**src/rtl/ul_bfp_packer.sv**
```systemverilog
`default_nettype none
// -----------------------------------------------------------------------------
// ul_bfp_packer : packs BFP-compressed PRBs MSB-first into 64-bit words + FIFO
// Rev 1.0
// -----------------------------------------------------------------------------
module ul_bfp_packer #(
   parameter int NUM        = 7,
   parameter int FIFO_DEPTH = 16
) (
   input  logic             clk,
   input  logic             rst_n,
   input  logic             i_sop,
   input  logic             i_eop,
   input  logic             i_vld,
   input  logic [2*NUM-1:0] i_dout,
   input  logic [3:0]       i_shift,
   input  logic [6:0]       i_slot_idx,
   input  logic [3:0]       i_symb_idx,
   input  logic [8:0]       i_prb_idx,
   output logic [63:0]      o_data,
   output logic             o_vld,
   input  logic             o_rdy,
   output logic             o_sop,
   output logic             o_eop,
   output logic [3:0]       o_bytes,
   output logic [6:0]       o_slot_idx,
   output logic [3:0]       o_symb_idx,
   output logic [8:0]       o_prb_idx,
   output logic             o_ovf_err,
   output logic             o_frm_err
);
   localparam int SW = 2 * NUM;
   localparam int HW = 8 + SW;
   localparam int AW = $clog2(FIFO_DEPTH);
   localparam int EW = 64 + 1 + 1 + 4 + 20;

   typedef enum logic [0:0] {IDLE = 1'b0, PACK = 1'b1} state_t;

   state_t          state;
   logic [127:0]    acc;
   logic [7:0]      cnt;
   logic            closing;
   logic            first_word;
   logic [19:0]     tags;
   logic            fl_vld;
   logic [EW-1:0]   fl_word;
   logic            frm_err;

   logic            start, frm_sop, discard, do_close, long_res;
   logic [7:0]      cnt_bytes;
   logic [3:0]      tail_bytes;
   logic            acc_emit, tail_load;
   logic [EW-1:0]   acc_word, tail_word;
   logic [127:0]    base, ins;
   logic [7:0]      base_cnt;
   logic            wr_req;
   logic [EW-1:0]   wr_word;

   assign start      = i_vld && i_sop;
   assign frm_sop    = start && (state == PACK);
   assign discard    = i_vld && !i_sop && (state == IDLE);
   // A sop inside a PRB closes the running PRB in the same cycle as an eop would have
   assign do_close   = closing || frm_sop;
   assign long_res   = cnt > 8'd64;
   assign cnt_bytes  = (cnt + 8'd7) >> 3;
   assign tail_bytes = 4'(cnt_bytes - 8'd8);

   always_comb begin
      acc_emit  = 1'b0;
      acc_word  = '0;
      tail_load = 1'b0;
      tail_word = '0;
      if (do_close) begin
         acc_emit  = (cnt != 8'd0);
         acc_word  = {acc[127:64], first_word, !long_res, long_res ? 4'd8 : cnt_bytes[3:0], tags};
         tail_load = long_res;
         tail_word = {acc[63:0], 1'b0, 1'b1, tail_bytes, tags};
      end else if (cnt >= 8'd64 && !fl_vld) begin
         acc_emit = 1'b1;
         acc_word = {acc[127:64], first_word, 1'b0, 4'd8, tags};
      end
   end

   always_comb begin
      base     = acc;
      base_cnt = cnt;
      if (do_close) begin
         base     = '0;
         base_cnt = 8'd0;
      end else if (acc_emit) begin
         base     = {acc[63:0], 64'b0};
         base_cnt = cnt - 8'd64;
      end
   end

   assign ins = {i_dout, {(128-SW){1'b0}}} >> base_cnt;

   // The staged tail always goes out first; a PRB closing behind it takes its place
   assign wr_req  = fl_vld || acc_emit;
   assign wr_word = fl_vld ? fl_word : acc_word;

   always_ff @(posedge clk or negedge rst_n) begin
      if (!rst_n) begin
         state      <= IDLE;
         acc        <= '0;
         cnt        <= 8'd0;
         closing    <= 1'b0;
         first_word <= 1'b0;
         tags       <= '0;
         fl_vld     <= 1'b0;
         fl_word    <= '0;
         frm_err    <= 1'b0;
      end else begin
         acc     <= base;
         cnt     <= base_cnt;
         closing <= 1'b0;
         if (acc_emit)
            first_word <= 1'b0;
         fl_vld <= (fl_vld && acc_emit) || tail_load;
         if (fl_vld)
            fl_word <= acc_word;
         else if (tail_load)
            fl_word <= tail_word;
         if (start) begin
            acc        <= {4'b0000, i_shift, i_dout, {(128-HW){1'b0}}};
            cnt        <= 8'(HW);
            first_word <= 1'b1;
            tags       <= {i_slot_idx, i_symb_idx, i_prb_idx};
            state      <= i_eop ? IDLE : PACK;
            closing    <= i_eop;
         end else if (i_vld && state == PACK) begin
            acc <= base | ins;
            cnt <= base_cnt + 8'(SW);
            if (i_eop) begin
               state   <= IDLE;
               closing <= 1'b1;
            end
         end
         if (frm_sop || discard)
            frm_err <= 1'b1;
      end
   end

   logic [EW-1:0] mem [FIFO_DEPTH];
   logic [AW:0]   wr_ptr, rd_ptr;
   logic          empty, full, rd, wr_ok, ovf_err;
   logic [EW-1:0] head;

   assign empty = (wr_ptr == rd_ptr);
   assign full  = (wr_ptr[AW] != rd_ptr[AW]) && (wr_ptr[AW-1:0] == rd_ptr[AW-1:0]);
   assign rd    = !empty && o_rdy;
   assign wr_ok = wr_req && (!full || rd);
   assign head  = mem[rd_ptr[AW-1:0]];

   always_ff @(posedge clk) begin
      if (wr_ok)
         mem[wr_ptr[AW-1:0]] <= wr_word;
   end

   always_ff @(posedge clk or negedge rst_n) begin
      if (!rst_n) begin
         wr_ptr  <= '0;
         rd_ptr  <= '0;
         ovf_err <= 1'b0;
      end else begin
         if (wr_ok)
            wr_ptr <= wr_ptr + {{AW{1'b0}}, 1'b1};
         if (rd)
            rd_ptr <= rd_ptr + {{AW{1'b0}}, 1'b1};
         if (wr_req && full && !rd)
            ovf_err <= 1'b1;
      end
   end

   assign o_vld = !empty;
   assign {o_data, o_sop, o_eop, o_bytes, o_slot_idx, o_symb_idx, o_prb_idx} = o_vld ? head : '0;
   assign o_ovf_err = ovf_err;
   assign o_frm_err = frm_err;

endmodule
`default_nettype wire

```
**config.mk**
```make
export PLATFORM = ihp-sg13g2
export DESIGN_NAME = ul_bfp_packer
export DESIGN_NICKNAME = d
export VERILOG_FILES = /design/src/rtl/ul_bfp_packer.sv
export SDC_FILE = /design/constraint.sdc
export NUM_CORES = 2
export LEC_CHECK = 0
export ABC_AREA = 1
export BUFFER_PORTS_ARGS = -buffer_cell sg13g2_buf_1
export CORE_AREA = 22 22 548 551
export DETAILED_ROUTE_END_ITERATION = 12
export DIE_AREA = 0 0 570 573
export MAX_ROUTING_LAYER = Metal4
export PLACE_DENSITY = 0.71
export REMOVE_ABC_BUFFERS = 1
export SLEW_MARGIN = 40
export SYNTH_ARGS = -nofsm -noshare
export SYNTH_HDL_FRONTEND = slang
export SYNTH_SLANG_ARGS = --single-unit
```
**constraint.sdc**
```tcl
create_clock -name clk -period 2.2 [get_ports clk]
set_input_delay 0.11 -clock clk [delete_from_list [all_inputs] [get_ports clk]]
set_output_delay 0.11 -clock clk [all_outputs]
set_load 0.01 [all_outputs]
```
* Word-level counts from Yosys, hierarchy flattened
Memories as Yosys holds them, arrays and structs flattened.
Index checks and enable logic that the tools add are counted.
** Word-level totals
- Register bits after elaboration :: 262
- Bits in writable memories :: 1440
- Input port bits :: 44
- Output and inout port bits :: 93
- Memories kept :: 1
** Memories
- mem :: words 16, bits a word 90, read ports 1, clocked after Yosys merged registers in 0, write ports 1, RTL line 144 : logic [EW-1:0] mem [FIFO_DEPTH];
** Operators by class
- Add/subtract/negate cells :: 6
- Magnitude comparators :: 2
- Eq/ne operators :: 3
- Shift operators :: 1
- Multiplexer cells :: 30
- Bitwise operators :: 2
- Reductions and logical operators :: 29
** Operators by type and width (number)
- $mux 90 :: 7
- $mux 128 :: 4
- $or 128x128->128 :: 1
- $shr 128x8->128 :: 1
- $mux 8 :: 4
- $mux 1 :: 14
- $logic_and 1x1->1 :: 12
- $add 5x1->5 const B :: 2
- $add 8x4->8 const B :: 1
- $ge 8x7->1 const B :: 1
- $gt 8x7->1 const B :: 1
- $reduce_bool 2->1 :: 4
- $reduce_bool 8->1 :: 1
- $sub 8x7->8 const B :: 1
- $add 7x3->7 const B :: 1
- $logic_not 1->1 :: 6
- $eq 5x5->1 :: 1
- $logic_or 1x1->1 :: 5
- $eq 4x4->1 :: 1
- $mux 4 :: 1
- $sub 4x4->4 const B :: 1
- $reduce_and 2->1 :: 1
- $ne 1x1->1 :: 1
- $not 1->1 :: 1

* Longest topological paths before layout
- Depth after elaboration :: 10
- Depth in mapped cells :: 21
- Gate-level depth less buffers :: 16

* Least setup slack after synthesis
Ideal clock, no wire load.
- Path kind :: reg2reg
- Start point :: register state
- End point :: memory mem[15][45] (netlist name)
- Setup time :: 0.122 ns
- Arrival time :: 1.525 ns
- Data required time :: 2.078 ns
- Path slack :: 0.552 ns
- Cell stages (with the launch flop) :: 18
- Cell sequence :: dfrbpq_1 -> nand3_1 -> buf_8 -> nand2_2 -> buf_8 -> nor2b_2 -> a21oi_2 -> buf_8 -> inv_4 -> nand2_2 -> nand2_2 -> nor2_2 -> nand2_2 -> nor2_2 -> buf_4 -> buf_16 -> buf_8 -> mux2_1
** Between the ends
- Longest elaborated chain between the ends :: 7
** RTL lines
- from (decl) :: RTL line 39 : state_t state;
- from (signal assigned) :: RTL line 129 : state <= i_eop ? IDLE : PACK;
- $logic_and 1x1->1 * :: RTL line 60 : assign frm_sop = start && (state == PACK);
- $logic_or 1x1->1 * :: RTL line 63 : assign do_close = closing || frm_sop;
- $mux 1 :: RTL line 73 : if (do_close) begin
- $logic_or 1x1->1 :: RTL line 99 : assign wr_req = fl_vld || acc_emit;
- $logic_and 1x1->1 :: RTL line 152 : assign wr_ok = wr_req && (!full || rd);
- $mux 1 :: RTL line 156 : if (wr_ok)
- $mux 1 (implied by the code) :: RTL line 157 : mem[wr_ptr[AW-1:0]] <= wr_word;
- to (decl) :: RTL line 144
Every way passes the cells marked *; elsewhere a longest branch is shown, timed or not.

* Worst setup path in the final report
- Start point :: register cnt[6]
- End point :: memory mem[15][65] (netlist name)
** Between the ends
- Longest elaborated chain between the ends :: 8
** RTL lines
- from (decl) :: RTL line 41 : logic [7:0] cnt;
- from (signal assigned) :: RTL line 115 : cnt <= base_cnt;
- from (signal assigned) :: RTL line 126 : cnt <= 8'(HW);
- from (signal assigned) :: RTL line 133 : cnt <= base_cnt + 8'(SW);
- $ge 8x7->1 :: RTL line 78 : end else if (cnt >= 8'd64 && !fl_vld) begin
- $logic_and 1x1->1 :: RTL line 78
- $mux 1 :: RTL line 78
- $mux 1 :: RTL line 73
- $logic_or 1x1->1 :: RTL line 99
- $logic_and 1x1->1 :: RTL line 152
- $mux 1 :: RTL line 156
- $mux 1 (implied by the code) :: RTL line 157
Parallel ways exist; a longest one is shown, timed or not.

==> impl_summary.log <==
[metrics] outcome: finished with violations
[metrics] violations in the final reports: max-fanout violations
[metrics] ratio of routed vias to standard cells: 6.173
[metrics] global-route wire length before repair: 502.4 mm
[metrics] Port Buffers: 136
[metrics] clock-pin transition on the worst setup and hold timing paths: 0.02 ns
[metrics] max-fanout violation count: 1
[metrics] Worst Setup Path Type: reg -> reg
[metrics] Metal4 WL: 15.66 mm
[metrics] number of violations reported at the end of detailed-routing iteration 0: 4063
[metrics] total number of vias: 65480
[metrics] clock tree from TritonCTS: done
[metrics] Total GRT Usage: 17.75%
[metrics] Yosys warnings: 1
[metrics] final total power: 0.1287 W
[metrics] endpoint kind of the worst setup timing path: flop
[metrics] class of the tightest hold or removal check: in -> reg
[metrics] Metal3 wire length: 151.4 mm
[metrics] dpl hpwl: 253.7 mm
[metrics] worst vdd ir: 29.70 mV
[metrics] Worst Tran Pin Value: 0.7004 ns
[metrics] number of cells traversed by the worst hold path: 3
[metrics] final clock period utilization by the worst path: 93.93%
[metrics] largest clock skew in the final design: 0.01707 ns
[metrics] Post-Syn Area: 151100 um2
[metrics] combined buffer and inverter count along the critical path: 6
[metrics] destination of the worst hold path: tags[16]
[metrics] Std-Cell Rows: 139
[metrics] Clock Tree Buf Depth: 4
[metrics] Inserted Clock Buffers: 262
[metrics] largest fanout on the critical path: 8
[metrics] pin count of the biggest net entering global routing: 17
[metrics] hold_sp: i_slot_idx[3]
[metrics] register-to-register path setup slack: 0.13 ns
[metrics] Crit path top cell by count: buf_1
[metrics] Skew-Pair Late Insertion Delay: 0.46 ns
[metrics] routed len/inst: 31.62 um
[metrics] Die Wd: 570 um
[metrics] areal power density over the cells: 712.1 nW/um2
[metrics] number of placed I/O pins: 137
[metrics] setup repair after global routing missed its margin: true
[metrics] Hold Vio Cnt, Final: 0
[metrics] post-synthesis sequential area ratio: 55.17%
[metrics] Antenna Violating Nets Remaining: 0
[metrics] instance count of the mapped netlist: 8182
[metrics] Area after DPL: 166200 um2
[metrics] total die area: 326600 um2
[metrics] fraction of final layout cells sized beyond drive strength 1: 9.732%
[metrics] pins over their slew limit: 0
[metrics] Vert. Die Dim: 573 um
[metrics] TAP cells: 0
[metrics] register area: 83380 um2
[metrics] average footprint of a synthesized cell: 18.47 um2
[metrics] post-placement cell count: 10280
[metrics] total of fill cells in the finished design: 12830
[metrics] final worst slack: 0.1336 ns
[metrics] core outline area: 276200 um2
[metrics] commonest cells after routing, fill and taps aside: 1699 x dfrbpq_1, 1440 x tiehi, 1122 x mux2_1
[metrics] detailed-router iteration count before antenna repair: 7
[metrics] Critical-path top delay cell: mux2_1
[metrics] CP top delay family: buffers and inverters
[metrics] number of cell instances on the worst register-to-register path: 12
[metrics] Final Instance Area: 180800 um2
[metrics] post-synthesis to final-layout area growth: 19.60%
[metrics] top achievable clock speed: 483.9 MHz
[metrics] Final setup viols: 0
[metrics] maximum level of the CTS H-tree: 5
[metrics] RD Place Congestion: 0.6446
[metrics] # Max-Cap Violations: 0
[metrics] FF+latch count, synth: 1702
[metrics] initial antenna violation count: 9
[metrics] routed wire length: 335.4 mm
[metrics] number of global-route vias before repair: 67080
[metrics] reg-to-reg startpoint: cnt[6]
[metrics] startpoint kind of the worst setup timing path: flop
[metrics] Final Critical Period: 2.066 ns
[metrics] WL Metal2: 168.4 mm
[metrics] pre-CTS WS: -0.02307 ns
[metrics] post-synthesis cell type count: 36
[metrics] multi-input logic area: 55620 um2
[metrics] remaining global-route overflow: 0
[metrics] required time of the worst setup path: 2.53 ns
[metrics] Final Non-Filler Cells: 10610
[metrics] critical path launch point: cnt[6]
[metrics] clock sink count: 1702
[metrics] cells along the critical path: inv_1 -> nand2_1 -> nand2_1 -> nor2b_2 -> buf_2 -> buf_1 -> buf_1 -> buf_1 -> nor2_1 -> mux2_1 -> buf_2 -> mux2_1
[metrics] CP arrival: 2.39 ns
[metrics] leading cell type in the layout, fill and taps excluded: dfrbpq_1
[metrics] total number of nets in the final design: 10640
[metrics] Slew headroom: 72.07%
[metrics] reg-to-reg endpoint: mem[15][65]
[metrics] leakage power summed over all cells: 7244 nW
[metrics] final sum of negative setup slack: 0 ns
[metrics] starting density of the core: 54.73%
[metrics] number of remaining DRC errors: 0
[metrics] clock tree root buffer cell: buf_16
[metrics] largest stage delay on the critical path: 0.25 ns
==> cell usage after synthesis (all sizes together) <==
library cell | n | area, um2
or2 | 1 | 9.072
a21o | 12 | 152.4
buf | 861 | 9645
xnor2 | 10 | 145.2
inv | 518 | 2861
nand2b | 35 | 317.5
mux2 | 1122 | 20360
nor2 | 511 | 3745
nor4 | 3 | 32.66
a21oi | 1182 | 10730
nand3b | 10 | 127.0
nand2 | 593 | 4347
nand3 | 717 | 6505
xor2 | 6 | 87.09
o21ai | 585 | 5307
nand4 | 39 | 424.6
a22oi | 230 | 2495
and3 | 1 | 12.70
nor3 | 17 | 161.5
a221oi | 7 | 101.6
dfrbpq | 1702 | 83380
tiehi | 1 | 7.258
and2 | 6 | 54.43
nor2b | 13 | 125.2
==> routing by layer <==
metal | part of all wire [%] | GRT usage [%] | up-vias
Metal1 | - | - | 32810
Metal2 | 50 | 30.92 | 30560
Metal3 | 45 | 21.12 | 2102
Metal4 | 4.7 | 0.3803 | 0
Metal5 | 0 | - | -
==> worst reg2reg max path, stage by stage (launching register included) <==
cell,delay [ns]
dfrbpq_1,0.17
inv_1,0.09
nand2_1,0.11
nand2_1,0.06
nor2b_2,0.16
buf_2,0.16
buf_1,0.21
buf_1,0.23
buf_1,0.17
nor2_1,0.07
mux2_1,0.25
buf_2,0.16
mux2_1,0.13
==> worst max-delay path by stage <==
stage | slack (ns) | cells after the start | end
2_1_floorplan | -16.84 | 4 | o_data[25]
3_3_place_gp | -0.05 | 13 | acc[77]
3_5_place_dp | -0.02 | 14 | acc[77]
4_1_cts | -0.006 | 10 | o_prb_idx[8]
5_1_grt | -0.05 | 13 | o_data[10]
6_report | 0.13 | 12 | mem[15][65]
==> cell type report <==
class                           instances  area share, %
Sequential cell                      1702          46.13
Multi-Input combinational cell       5100          30.77
Timing Repair Buffer                 1570          8.875
Clock buffer                          273          6.850
Tie cell                             1440          5.781
Inverter                              518          1.585
Antenna cell                            3       0.009034
Clock inverter                          1       0.004015
==> sequential cells by signal, indices dropped and copies added (netlist names) <==
register and flops:
fl_vld 1, rd_ptr 5, mem 1440, state 1, fl_word 90, first_word 1
o_frm_err 1, wr_ptr 5, tags 20, o_ovf_err 1, cnt 8, closing 1
acc 128
==> cells by family after synthesis <==
family / Yosys count / synth area share (%)
other cells: 1 / 0.004802
mux: 1122 / 13.47
flops: 1702 / 55.17
xor+xnor: 16 / 0.1537
compound gates: 2016 / 12.43
simple gates: 1946 / 10.50
buf+inv: 1379 / 8.275
==> power by group <==
part / switching, W / internal, W
clock network: 0.00939 / 0.0180
logic: 0.0233 / 0.0163
registers: 0.00354 / 0.0582
total: 0.0362 / 0.0925
==> per-stage QoR <==
step | hold WS [ns] | utilization [%]
after floorplan | 0.1909 | -
after global placement | 0.2745 | 60.16
after CTS | 0.07608 | 65.12
final | 0.2136 | 65.46
after detailed placement | 0.2737 | 60.16
after global routing | 0.09108 | 65.46
==> repair_timing <==
item / 4_1_cts / 5_1_grt
pin swaps: 3 / 29
hold endpoints to repair: 44 / 0
hold buffers: 44 / 0
setup buffers: 3 / 5
resized for setup: 167 / 215
setup endpoints to repair: 91 / 117
Power figures use the tool's default switching activity.
